File: src/rtl/reset_seq_gen_if.sv
// Reset-sequencer handshake bundle: software request/ack plus sequenced reset and status outputs.
interface reset_seq_gen_if #(
    parameter int unsigned NUM_OUT = 4
);
    logic               req_i;
    logic               req_ack_o;
    logic [NUM_OUT-1:0] rst_o;
    logic               busy_o;
    logic               done_o;

    modport master (
        output req_i,
        input  req_ack_o, rst_o, busy_o, done_o
    );

    modport slave (
        input  req_i,
        output req_ack_o, rst_o, busy_o, done_o
    );
endinterface

File: src/rtl/reset_seq_gen.sv
// Reset sequence generator: assert all outputs, hold, then release one per step in index order.
// Optional watchdog auto-request enabled by defining RESET_SEQ_GEN_WDT_EN.
module reset_seq_gen #(
    parameter int unsigned NUM_OUT       = 4,
    parameter int unsigned HOLD_CYC      = 16,
    parameter int unsigned STEP_CYC      = 8,
    parameter logic        O_RESET_LEVEL = 1'b0
`ifdef RESET_SEQ_GEN_WDT_EN
    ,
    parameter int unsigned WDT_CYC       = 1024
`endif
) (
    input  logic              clk,
    input  logic              rst_n,
`ifdef RESET_SEQ_GEN_WDT_EN
    input  logic              wdt_kick_i,
    output logic              wdt_fired_o,
`endif
    reset_seq_gen_if.slave    bus
);
    localparam int unsigned CNT_MAX = (HOLD_CYC > STEP_CYC) ? HOLD_CYC : STEP_CYC;
    localparam int unsigned CW      = (CNT_MAX > 1) ? $clog2(CNT_MAX) : 1;
    localparam int unsigned IW      = (NUM_OUT > 1) ? $clog2(NUM_OUT) : 1;

    localparam logic [CW-1:0] HOLD_LAST = CW'(HOLD_CYC - 1);
    localparam logic [CW-1:0] STEP_LAST = CW'(STEP_CYC - 1);
    localparam logic [IW-1:0] IDX_LAST  = IW'(NUM_OUT - 1);
    localparam logic [NUM_OUT-1:0] ALL_ASSERTED = {NUM_OUT{O_RESET_LEVEL}};

    typedef enum logic [1:0] {S_HOLD, S_RELEASE, S_IDLE} state_e;

    state_e             state_q, state_d;
    logic [CW-1:0]      cnt_q, cnt_d;
    logic [IW-1:0]      idx_q, idx_d;
    logic [NUM_OUT-1:0] rst_q, rst_d;
    logic               ack_q, ack_d;
    logic               done_q, done_d;
    logic               busy_q, busy_d;
    logic               req;

`ifdef RESET_SEQ_GEN_WDT_EN
    localparam int unsigned WW = (WDT_CYC > 1) ? $clog2(WDT_CYC) : 1;
    localparam logic [WW-1:0] WDT_LAST = WW'(WDT_CYC - 1);

    logic [WW-1:0] wdt_cnt_q, wdt_cnt_d;
    logic          wdt_fired_q, wdt_fired_d;
    logic          wdt_req;

    assign wdt_req = (state_q == S_IDLE) && !wdt_kick_i && (wdt_cnt_q == WDT_LAST);
    assign req     = bus.req_i | wdt_req;

    always_comb begin
        wdt_cnt_d   = '0;
        wdt_fired_d = wdt_fired_q | wdt_req;
        if (state_q == S_IDLE && !wdt_kick_i && !wdt_req)
            wdt_cnt_d = wdt_cnt_q + WW'(1);
    end

    always_ff @(posedge clk or negedge rst_n) begin
        if (!rst_n) begin
            wdt_cnt_q   <= '0;
            wdt_fired_q <= 1'b0;
        end else begin
            wdt_cnt_q   <= wdt_cnt_d;
            wdt_fired_q <= wdt_fired_d;
        end
    end

    assign wdt_fired_o = wdt_fired_q;
`else
    assign req = bus.req_i;
`endif

    always_comb begin
        state_d = state_q;
        cnt_d   = cnt_q;
        idx_d   = idx_q;
        rst_d   = rst_q;
        ack_d   = 1'b0;
        done_d  = 1'b0;
        busy_d  = busy_q;
        unique case (state_q)
            S_HOLD: begin
                // A request here only restarts the hold window; no ack.
                if (req) begin
                    cnt_d = '0;
                end else if (cnt_q == HOLD_LAST) begin
                    rst_d[0] = ~O_RESET_LEVEL;
                    cnt_d    = '0;
                    if (NUM_OUT == 1) begin
                        state_d = S_IDLE;
                        done_d  = 1'b1;
                        busy_d  = 1'b0;
                    end else begin
                        idx_d   = IW'(1);
                        state_d = S_RELEASE;
                    end
                end else begin
                    cnt_d = cnt_q + CW'(1);
                end
            end
            S_RELEASE, S_IDLE: begin
                if (req) begin
                    state_d = S_HOLD;
                    cnt_d   = '0;
                    idx_d   = '0;
                    rst_d   = ALL_ASSERTED;
                    ack_d   = 1'b1;
                    busy_d  = 1'b1;
                end else if (state_q == S_RELEASE) begin
                    if (cnt_q == STEP_LAST) begin
                        rst_d[idx_q] = ~O_RESET_LEVEL;
                        cnt_d        = '0;
                        idx_d        = idx_q + IW'(1);
                        if (idx_q == IDX_LAST) begin
                            state_d = S_IDLE;
                            done_d  = 1'b1;
                            busy_d  = 1'b0;
                        end
                    end else begin
                        cnt_d = cnt_q + CW'(1);
                    end
                end
            end
            default: state_d = S_HOLD;
        endcase
    end

    always_ff @(posedge clk or negedge rst_n) begin
        if (!rst_n) begin
            state_q <= S_HOLD;
            cnt_q   <= '0;
            idx_q   <= '0;
            rst_q   <= ALL_ASSERTED;
            ack_q   <= 1'b0;
            done_q  <= 1'b0;
            busy_q  <= 1'b1;
        end else begin
            state_q <= state_d;
            cnt_q   <= cnt_d;
            idx_q   <= idx_d;
            rst_q   <= rst_d;
            ack_q   <= ack_d;
            done_q  <= done_d;
            busy_q  <= busy_d;
        end
    end

    assign bus.rst_o     = rst_q;
    assign bus.req_ack_o = ack_q;
    assign bus.done_o    = done_q;
    assign bus.busy_o    = busy_q;
endmodule

File: src/flat_wrapper.sv
// flat-port wrapper written by rule: the top's interface ports become plain ports
module reset_seq_gen_flat 
#(
    parameter int unsigned NUM_OUT       = 4,
    parameter int unsigned HOLD_CYC      = 16,
    parameter int unsigned STEP_CYC      = 8,
    parameter logic        O_RESET_LEVEL = 1'b0

)
  (clk, rst_n, bus_req_i, bus_req_ack_o, bus_rst_o, bus_busy_o, bus_done_o);
  reset_seq_gen_if #(.NUM_OUT(NUM_OUT)) bus_i ();
  input  logic clk;
  input  logic rst_n;
  input wire logic [$bits(bus_i.req_i)-1:0] bus_req_i;
  output wire logic [$bits(bus_i.req_ack_o)-1:0] bus_req_ack_o;
  output wire logic [$bits(bus_i.rst_o)-1:0] bus_rst_o;
  output wire logic [$bits(bus_i.busy_o)-1:0] bus_busy_o;
  output wire logic [$bits(bus_i.done_o)-1:0] bus_done_o;
  assign bus_i.req_i = bus_req_i;
  assign bus_req_ack_o = bus_i.req_ack_o;
  assign bus_rst_o = bus_i.rst_o;
  assign bus_busy_o = bus_i.busy_o;
  assign bus_done_o = bus_i.done_o;
  reset_seq_gen #(.NUM_OUT(NUM_OUT), .HOLD_CYC(HOLD_CYC), .STEP_CYC(STEP_CYC), .O_RESET_LEVEL(O_RESET_LEVEL)) u_core (.clk(clk), .rst_n(rst_n), .bus(bus_i));
endmodule
File: config.mk
export PLATFORM = ihp-sg13g2
export DESIGN_NAME = reset_seq_gen_flat
export DESIGN_NICKNAME = d
export VERILOG_FILES = /design/src/rtl/reset_seq_gen_if.sv /design/src/rtl/reset_seq_gen.sv /design/src/flat_wrapper.sv
export SDC_FILE = /design/constraint.sdc
export NUM_CORES = 1
export LEC_CHECK = 0
export BUFFER_PORTS_ARGS = -buffer_cell sg13g2_buf_2
export CORE_AREA = 20 20 83 86
export CTS_BUF_LIST = sg13g2_buf_2 sg13g2_buf_4 sg13g2_buf_8
export DETAILED_ROUTE_END_ITERATION = 10
export DIE_AREA = 0 0 103 106
export GPL_TIMING_DRIVEN = 1
export SETUP_SLACK_MARGIN = 0.15
export SYNTH_ARGS = -nofsm -noshare
export SYNTH_HDL_FRONTEND = slang
export SYNTH_SLANG_ARGS = --single-unit
File: constraint.sdc
create_clock -name clk -period 1 [get_ports clk]
set_input_delay 0.05 -clock clk [delete_from_list [all_inputs] [get_ports clk]]
set_output_delay 0.05 -clock clk [all_outputs]
set_load 0.05 [all_outputs]
Word-level counts from Yosys, hierarchy flattened

Index checks and enable logic that the tools add are counted.

Add/sub/neg operators: 2
$lt $le $gt $ge: 2
Eq/ne operators: 10
Muxes and demuxes: 36
Bitwise logic cells: 1
Reductions and logical operators: 12

Operator list:

| kind                                                                    | count |
|---|---|
| 4-bit 2-to-1 mux                                                        | 8 |
| 2-bit 2-to-1 mux                                                        | 9 |
| 1-bit 2-to-1 mux                                                        | 14 |
| 5-bit AND reduction                                                     | 2 |
| 3-bit by 2-bit inequality test with 1-bit output, second input constant | 3 |
| 2-bit case mux with 2 select lines                                      | 2 |
| 4-bit case mux with 2 select lines                                      | 1 |
| 2-bit nonzero test                                                      | 4 |
| 4-bit by 1-bit adder with 4-bit output, second input constant           | 1 |
| 2-bit equality test, second input constant                              | 2 |
| 4-bit by 3-bit equality test with 1-bit output, second input constant   | 1 |
| 4-bit equality test, second input constant                              | 1 |
| 4-bit bitwise OR                                                        | 1 |
| 4-bit AND reduction                                                     | 1 |
| 2-bit by 3-bit < comparator with 1-bit output, second input constant    | 1 |
| 3-bit AND reduction                                                     | 1 |
| 2-bit by 1-bit adder with 2-bit output, second input constant           | 1 |
| 1-bit demux with 2-bit select                                           | 1 |
| 2-bit by 1-bit equality test with 1-bit output, second input constant   | 1 |
| 2-bit by 1-bit >= comparator with 1-bit output, second input constant   | 1 |
| 2-bit zero test                                                         | 1 |
| 2-bit by 1-bit inequality test with 1-bit output, second input constant | 1 |
| 2-bit inequality test, second input constant                            | 1 |
| 1-bit case mux with 2 select lines                                      | 1 |
| other kinds (3)                                                         | 3 |

Register bits: 15
Input bits: 3

Depth between registers and ports, before layout

Gate-level depths: netlist of the first run.

Word-level depth: 9
Depth in mapped cells: 5
Mapped depth without buffers: 4

Least setup slack after synthesis of the first run

No wires, ideal clock.

Kind: reg-to-reg
From: register u_core.cnt_q[0]
To: register u_core.state_q[1]
Library setup time: 0.127 ns
Data arrival time: 0.751 ns
Slack: 0.122 ns
Cell stages (with the launch flop): 5
Path buffers: 0
Clock period less this slack: 0.878 ns
Path through: dfrbpq_1 > nand3_1 > nor4_2 > nand3_1 > a21oi_1

Cells in the longest elaborated chain, start to end: 3
Elaborated cells on any way between the ends: 5

RTL lines:

| item                                                                                                                                         | RTL line                                  | source |
|---|---|---|
| start, declared                                                                                                                              | reset_seq_gen.sv:33                       | `logic [CW-1:0] cnt_q, cnt_d;` |
| start signal, assigned                                                                                                                       | reset_seq_gen.sv:140                      | `cnt_q <= cnt_d;` |
| 4-bit by 3-bit equality test with 1-bit output / 4-bit equality test (equally long branches)                                                 | reset_seq_gen.sv:111, reset_seq_gen.sv:87 |  |
| 3-bit by 2-bit inequality test with 1-bit output (no source line) / 2-bit by 1-bit inequality test with 1-bit output (equally long branches) | --                                        |  |
| 5-bit AND reduction (no source line) *                                                                                                       | --                                        |  |
| end signal, assigned                                                                                                                         | reset_seq_gen.sv:139                      | `state_q <= state_d;` |
| end, declared                                                                                                                                | reset_seq_gen.sv:32                       | `state_e state_q, state_d;` |

Mark *: on every way between the ends. The rest lies on a longest branch, timed or not.
A chain may end at the register's enable or synchronous reset.

Worst setup path after layout of the first run

From: register u_core.cnt_q[2]
To: register u_core.idx_q[1]

Cells in the longest elaborated chain, start to end: 3
Elaborated cells on any way between the ends: 5

RTL lines:

| item                                                                                                                                         | RTL line                                  | source |
|---|---|---|
| 4-bit by 3-bit equality test with 1-bit output / 4-bit equality test (equally long branches)                                                 | reset_seq_gen.sv:111, reset_seq_gen.sv:87 |  |
| 3-bit by 2-bit inequality test with 1-bit output (no source line) / 2-bit by 1-bit inequality test with 1-bit output (equally long branches) | --                                        |  |
| 5-bit AND reduction (no source line) *                                                                                                       | --                                        |  |
| end signal, assigned                                                                                                                         | reset_seq_gen.sv:141                      | `idx_q <= idx_d;` |
| end, declared                                                                                                                                | reset_seq_gen.sv:34                       | `logic [IW-1:0] idx_q, idx_d;` |

Marked as above.

==> metrics, run 1 <==
WP data arrival=~0.94 ns; htree depth=2; CTS root buffer=buf_2; Peak VDD IR=4.35 mV; Netlist cell types=21; Boundary Pins=10; # diodes=0; setup ws final=0.124 ns; syn nets=86; Vias=646; Synth warnings=1; Rows=16; Routed wire per std cell=roughly 21 um; total grt overflow=0; Core ar.=about 3800 um^2; hold_sp=bus_req_i; filler cell count in the final layout=approximately 240; Power, Total=~1.3 mW; Max Slew Vio Count=0; critical path type=flip-flop to flip-flop; Critical Path End Type=flip-flop; max-fanout violation count=0; drc violations=0; TritonCTS clock tree=built; initial DRC count=45; Hold Slack=0.0309 ns; FF+latch count, synth=15; post-route clock skew=0.0102 ns; CTS buffer count=5; antenna violations before repair=0; share of layout cells above drive strength 1=27.7%; P&R area growth vs syn=19.4%; TAP cells=0; DP HPWL=1670 um; port bufs=9; Max clock buf depth=2; drt first pass iters=4; Placer Congestion=0.475; total track usage=3.32%; first-pass GRT wire length=3770 um; unrepaired setup endpoints after global routing=yes; crit path launch type=flip-flop; Detail Route Antenna Nets=0; Initial Util=between 30 and 40%; nets@finish=114; clock slew seen by the registers of the worst setup and hold paths=0.06 ns; final setup violation count=0; Post-Syn Area=1370 um^2; Seq/Total Area, Yosys=53.8%; Post-Syn Instances=83; Max Clk Rate=1140 MHz; reg2reg start=u_core.cnt_q[2]$_DFFE_PN0P_; final WL=2350 um; Max Cap Violations=0; Slew HR=around 92%; status=finished clean; vias in the first global route=about 650; crit share post-route=87.6%; CP required=1.06 ns; largest net degree at the start of global routing=9; worst min path class=input pin to flip-flop; pwr dens=794 nW/um^2; vias per cell=5.77; worst-path fanout max=4; Clk Latency, worst-skew pair=about 0.19 ns; TritonCTS Sinks=15; die height=approximately 110 um; die footprint=approximately 11000 um^2; final hold vios=0; start point of the critical path=u_core.cnt_q[2]$_DFFE_PN0P_; clock period minus worst slack=between 0.8 and 0.9 ns; pre-CTS WS=0.0713 ns; synthesized area per cell=16.5 um^2; Die X=103 um; Slew @ Worst Pin=roughly 0.19 ns; Setup TNS Final=0 ns; Lkg Pwr=141 nW
[placed cells by master (no fill, tap or decap)]
cell type   n
buf_2      19
buf_1      13
dfrbpq_1   10
nor2_1      9
nand3_1     8
a21oi_1     8
inv_1       7
o21ai_1     7
dfrbpq_2    5
nand2_1     3
a21o_1      3
xor2_1      2
nor4_2      2
nor2b_1     2
nand3b_1    2
nor4_1      2
and2_2      1
inv_2       1
and3_1      1
nand2b_2    1
nand4_1     1
nor2_2      1
a22oi_1     1
nor3_1      1
nand2b_1    1
a21oi_2     1
[cell usage after synthesis]
library cell | n | area, um^2
a21o_1 | 3 | 38.1
buf_8 | 1 | 23.6
nor4_2 | 1 | 21.8
nand3_1 | 8 | 72.6
xor2_1 | 2 | 29.0
nor2_1 | 10 | 72.6
nor2b_1 | 2 | 18.1
nand3b_1 | 2 | 25.4
and3_1 | 1 | 12.7
o21ai_1 | 7 | 63.5
a21oi_1 | 9 | 81.6
and2_1 | 1 | 9.07
a22oi_1 | 1 | 10.8
nor3_1 | 1 | 9.07
nand2b_1 | 2 | 18.1
nand4_1 | 1 | 10.9
inv_1 | 7 | 38.1
nor4_1 | 3 | 32.7
buf_1 | 3 | 21.8
nand2_1 | 3 | 21.8
dfrbpq_1 | 15 | 735
[where the power goes]
part           internal, mW  switching, mW  total, mW
Combinational        0.0501          0.100      0.150
Sequential            0.850         0.0142      0.864
Clock                 0.140          0.140      0.280
[path summary, 6_finish.rpt]
kind | end | cells after the start | slack [ns]
max in group asynchronous | u_core.bus.req_ack_o$_DFF_PN0_ | 2 | 0.69
max reg2reg | u_core.idx_q[1]$_DFFE_PN0P_ | 5 | 0.12
min | u_core.state_q[1]$_DFFE_PN0P_ | 2 | 0.03
max | u_core.idx_q[1]$_DFFE_PN0P_ | 5 | 0.12
min in group asynchronous | u_core.state_q[1]$_DFFE_PN0P_ | 1 | 0.10
min reg2reg | u_core.bus.rst_o[2]$_DFFE_PN0P_ | 2 | 0.29
[metrics by stage]
step                      std cells  area, um^2  utilization [%]
after floorplan                  83        1370                -
after global placement           95        1460             38.7
after detailed placement         95        1460             38.7
after CTS                       110        1590             42.1
after global routing            112        1630             43.2
final                           112        1630             43.2
[sequential cells by signal (all words and copies together), names as in the netlist]
| register | count |
|---|---|
| u_core.state_q | 2 |
| u_core.bus.rst_o | 4 |
| u_core.cnt_q | 4 |
| u_core.bus.done_o | 1 |
| u_core.bus.busy_o | 1 |
| u_core.idx_q | 2 |
| u_core.bus.req_ack_o | 1 |
[area by class of cell]
type                            instances  area [um^2]  area share [%]
Clock buffer                            7         63.5            3.89
Clock inverter                          1         5.44           0.334
Inverter                                7         39.9            2.45
Multi-Input combinational cell         57          575            35.3
Sequential cell                        15          744            45.6
Timing Repair Buffer                   25          203            12.5
[per-layer routing]
layer / vias to the layer above / global-route usage (%) / wire length, um
Metal1: 352 / - / -
Metal2: 282 / 8.46 / 1260
Metal3: 12 / 5.30 / 1000
Metal4: 0 / 0 / 80
Metal5: - / 0 / 0
[cell families after synthesis]
logic type	synth area share, %
AOI/OAI and AO/OA	14.2
xor gates and xnor gates	2.12
and+or+nand+nor	23.8
buffers and inverters	6.11
DFF	53.8
[repair_timing]
item | in CTS | in global routing
endpoints found under the setup margin | 12 | 12
hold endpoints to repair | 0 | 0
setup buffers | 7 | 2
gates resized for setup | 3 | 5
hold buffers | 0 | 0
pin swaps | 9 | 6
cloned | 0 | 0
[critical path, stage by stage, from the launching register on]
cell      delay [ns]
dfrbpq_2        0.20
nand3_1         0.12
nor4_2          0.18
buf_2           0.13
nand3_1         0.08
nand4_1         0.05
Note: power is estimated with default switching activity, not from simulation.
==> run 2: changes to the inputs <==
- REMOVE_ABC_BUFFERS: unset -> 1
==> run 2 against run 1 <==
Compared with the run above: global-route usage barely moved; power decreased by 3.4%; worst hold slack gained 0.061 ns; final cell count is 3.6% lower; maximum frequency shrank 5.3%; critical endpoint unchanged.
==> metrics, run 2 (synthesis gave the netlist of run 1 again) <==
status=finished clean; unrepaired setup endpoints after global routing=yes; P&R area growth vs syn=16.7%; Vias=between 600 and 700; most common cell after layout, fill and taps aside=buf_2; worst-path fanout max=4; TritonCTS Sinks=15; cts hold-fix bufs=0; die footprint=10900 um^2; htree depth=2; port bufs=9; GR Util Metal3=4.48%; total grt overflow=0; pwr dens=784 nW/um^2; Detail Route Antenna Nets=0; clock slew seen by the registers of the worst setup and hold paths=0.05 ns; global route hottest layer=Metal2; Slew HR=92.4%; final WL=2460 um; Routed wire per std cell=22.8 um; Boundary Pins=10; Slew @ Worst Pin=approximately 0.19 ns; Rows=16; antenna violations before repair=0; Peak VDD IR=~3.4 mV; final setup violation count=0; vias per cell=approximately 6.3; TAP cells=0; GR Util Metal2=just under 10%; Max Cap Violations=0; Placer Congestion=between 0.4 and 0.5; Hold Slack=about 0.092 ns; crit share post-route=92.4%; Die X=103 um; CP required=1.05 ns; max-fanout violation count=0; CTS root buffer=buf_2; nets@finish=about 110; worst min path class=input pin to flip-flop; die height=106 um; total track usage=3.36%; clock period minus worst slack=0.924 ns; crit path launch type=flip-flop; Initial Util=36.2%; CTS buffer count=5; post-route clock skew=about 0.0082 ns; Max Clk Rate=1080 MHz; drt first pass iters=4; WP data arrival=0.98 ns; drc violations=0; final core occ=between 40 and 50%; Lkg Pwr=between 100 and 150 nW; # diodes=0; most frequent cells in the layout=buf_2, dfrbpq_1; Critical Path End Type=flip-flop; GR Util Metal4=0%; Max clock buf depth=2; vias in the first global route=660; Setup TNS Final=0 ns; Clk Latency, worst-skew pair=0.18 ns; critical path type=flip-flop to flip-flop; first-pass GRT wire length=3960 um; R2R Setup Slk=approximately 0.076 ns; final hold vios=0; DP HPWL=1670 um; TritonCTS clock tree=built; share of layout cells above drive strength 1=between 20 and 30%; Core ar.=3770 um^2; Power, Total=1.25 mW; largest net degree at the start of global routing=9; Max Slew Vio Count=0; initial DRC count=58
==> run 2: path summary, 6_finish.rpt <==
kind                                                  from                         endpoint  depth (start not counted)
setup reg to reg               u_core.cnt_q[1]$_DFFE_PN0P_      u_core.idx_q[1]$_DFFE_PN0P_                          5
max in group asynchronous                            rst_n   u_core.bus.req_ack_o$_DFF_PN0_                          2
min in group asynchronous                            rst_n      u_core.cnt_q[2]$_DFFE_PN0P_                          1
hold reg to reg            u_core.bus.rst_o[2]$_DFFE_PN0P_  u_core.bus.rst_o[2]$_DFFE_PN0P_                          2
setup / recovery               u_core.cnt_q[1]$_DFFE_PN0P_      u_core.idx_q[1]$_DFFE_PN0P_                          5
hold / removal                                   bus_req_i      u_core.cnt_q[0]$_DFFE_PN0P_                          2
==> run 2: report_power, final <==
group          switching, mW  internal [mW]  total (mW)
clock network          0.131          0.102       0.232
logic                 0.0987         0.0510       0.150
registers             0.0180          0.851       0.869
==> run 2: what timing repair did <==
item	4_1_cts	5_1_grt
setup buffers	5	1
pin swaps	5	5
resized for setup	5	10
endpoints found under the setup margin	10	15
==> run 2: stage by stage <==
step           setup WS, ns  cells  instance area [um^2]
2_1_floorplan         0.124     79                  1320
3_3_place_gp          0.113     96                  1460
3_5_place_dp          0.106     96                  1460
4_1_cts              0.0895    107                  1560
5_1_grt              0.0100    108                  1590
6_report             0.0755    108                  1590
==> run 2: routing by layer <==
| metal | wire length, um | up-vias |
|---|---|---|
| Metal5 | 0 | - |
| Metal4 | 72 | 0 |
| Metal3 | 945 | 19 |
| Metal2 | 1440 | 310 |
| Metal1 | - | 346 |
==> run 2: layout make-up <==
type / count / area [um^2]
fillers: 241 / 2180
flip-flops and latches: 15 / 744
multi-input cells: 57 / 568
repair buffers: 23 / 194
clock buffers: 5 / 45.4
inverters: 7 / 38.1
clock inverters: 1 / 5.44
==> run 2: worst max-delay path: stages, from the launching register on <==
cell      delay [ns]
dfrbpq_2        0.20
nand3_1         0.14
nor4_2          0.18
buf_2           0.15
nand3_1         0.08
nand4_1         0.05
==> run 3: changes to the inputs <==
- CELL_PAD_IN_SITES_DETAIL_PLACEMENT: unset -> 0
- CELL_PAD_IN_SITES_GLOBAL_PLACEMENT: unset -> 1
- PLACE_DENSITY_LB_ADDON: unset -> 0.1
==> run 3 against run 2 <==
Compared with the run above: critical path depth unchanged; final cell count increased by 3.7%; combinational power hardly changed; die area unchanged; worst hold slack got worse by 0.033 ns; clock-buffer cell count stayed put; wire length down 2.9%; sequential cell count did not move; non-clock buffer count is 4 higher; clock power grew 5%; utilization up 1.2 points; critical path type unchanged; largest cell class unchanged.
==> metrics, run 3 (synthesis gave the netlist of run 1 again) <==
status=finished clean; Vias=around 660; final cell count without fillers=112; CTS buffer count=5; Routed wire per std cell=21.3 um; antenna violations before repair=0; crit path launch type=flip-flop; wire length on Metal2=1260 um; Boundary Pins=10; CTS root buffer=buf_2; CP top delay family=simple AND/OR/NAND/NOR gates; crit share post-route=87.9%; die footprint=around 11000 um^2; reg2reg path depth=5; vias in the first global route=707; sw frac=20.5%; Cells after DPL=100; drc violations=0; Placer Congestion=0.464; max-fanout violation count=0; filler cell count in the final layout=246; Setup TNS Final=0 ns; Max clock buf depth=2; total track usage=3.52%; total grt overflow=0; pwr dens=768 nW/um^2; post-route clock skew=0.00678 ns; worst path cell trace=nand3_1 > nor4_2 > buf_2 > nand2b_1 > a21oi_1; initial DRC count=29; Max Clk Rate=1140 MHz; Max Cap Violations=0; P_sw=0.259 mW; die height=106 um; Clk pwr share=19.4%; WHS Path Cells=2; Core ar.=3770 um^2; final setup violation count=0; # diodes=0; Critical Path End Type=flip-flop; worst-path fanout max=4; WP buf/inv=1; TritonCTS Sinks=15; Max Slew Vio Count=0; most common cell after layout, fill and taps aside=buf_2; Crit path largest cell delay=0.20 ns; largest net degree at the start of global routing=9; Metal4 WL=23 um; Clk Latency, worst-skew pair=0.19 ns; first-pass GRT wire length=4010 um; Initial Util=around 36%; nets@finish=116; worst min path class=input pin to flip-flop; drt first pass iters=2; Rows=16; Slew @ Worst Pin=approximately 0.18 ns; Crit path depth=5; TritonCTS clock tree=built; Pint=1.00 mW; port bufs=9; TAP cells=0; slowest CP cell=dfrbpq_1; unrepaired setup endpoints after global routing=yes; cts hold-fix bufs=0; htree depth=2; most frequent cells in the layout=buf_2, dfrbpq_1, buf_1; Post-Place Cell Area=1490 um^2; Detail Route Antenna Nets=0; Die X=about 100 um; Sequential Power Share=68.6%; WP data arrival=0.95 ns; vias per cell=5.86; CP required=1.07 ns; clock slew seen by the registers of the worst setup and hold paths=~0.050 ns; Metal3 routed WL=1110 um; Lkg Pwr=about 140 nW; Peak VDD IR=approximately 3.4 mV; final hold vios=0; clock period minus worst slack=0.879 ns; Finished Cell Area=1640 um^2; final WL=around 2400 um; DP HPWL=1680 um; P&R area growth vs syn=20.2%; critical path type=flip-flop to flip-flop; share of layout cells above drive strength 1=approximately 28%; Logic pwr share=12.0%; Slew HR=92.7%
-- run 3: changes by cell type in the layout (fill, tap and decap cells not counted), sizes merged --
cell  before  now
buf       28   32
-- run 3: worst register-to-register path: stages (launching register included) --
cell      delay (ns)
dfrbpq_1        0.20
nand3_1         0.11
nor4_2          0.17
buf_2           0.15
nand2b_1        0.08
a21oi_1         0.05
-- run 3: final timing paths --
path | to | slack, ns | start
min in group asynchronous | u_core.state_q[1]$_DFFE_PN0P_ | 0.11 | rst_n
worst min register to register | u_core.bus.rst_o[1]$_DFFE_PN0P_ | 0.29 | u_core.bus.rst_o[1]$_DFFE_PN0P_
max in group asynchronous | u_core.bus.rst_o[0]$_DFFE_PN0P_ | 0.67 | rst_n
worst max-delay path | u_core.idx_q[0]$_DFFE_PN0P_ | 0.12 | u_core.cnt_q[1]$_DFFE_PN0P_
worst max register to register | u_core.idx_q[0]$_DFFE_PN0P_ | 0.12 | u_core.cnt_q[1]$_DFFE_PN0P_
worst min-delay path | u_core.cnt_q[3]$_DFFE_PN0P_ | 0.06 | bus_req_i
-- run 3: repair_timing --
item / 4_1_cts / 5_1_grt
setup buffers: 3 / 3
setup endpoints to repair: 10 / 14
pin swaps: 6 / 4
resized for setup: 8 / 7
cloned: 0 / 0
-- run 3: area by class of cell --
type	count	area, um^2	area share (%)
clock buffers	5	45.4	2.76
flip-flops and latches	15	740	45.1
repair buffers	27	240	14.6
inverters	7	38.1	2.32
multi-input cells	57	573	34.9
clock inverters	1	5.44	0.331
-- run 3: routing by layer --
metal | global-route usage (%) | vias up | part of all wire, %
Metal1 | - | 353 | -
Metal2 | 9.15 | 299 | 53
Metal3 | 5.46 | 4 | 46
Metal4 | 0 | 0 | 0.96
Metal5 | 0 | - | 0
-- run 3: per-stage QoR --
step           utilization (%)  setup slack, ns  hold WS [ns]  total power, mW
3_3_place_gp              39.6           0.0706         0.267             1.02
2_1_floorplan                -            0.124         0.103            0.961
5_1_grt                   43.5           0.0231        0.0469             1.32
4_1_cts                   42.4            0.123        0.0574             1.26
6_report                  43.5            0.121        0.0587             1.26
3_5_place_dp              39.6           0.0839         0.260             1.02
-- run 3: power groups by stage --
stage	clock, mW	combinational (mW)	sequential [mW]
after detailed placement	0	0.142	0.874
after global routing	0.286	0.164	0.866
after floorplan	0	0.0450	0.916
after CTS	0.253	0.147	0.865
after global placement	0	0.145	0.873
final	0.244	0.152	0.865
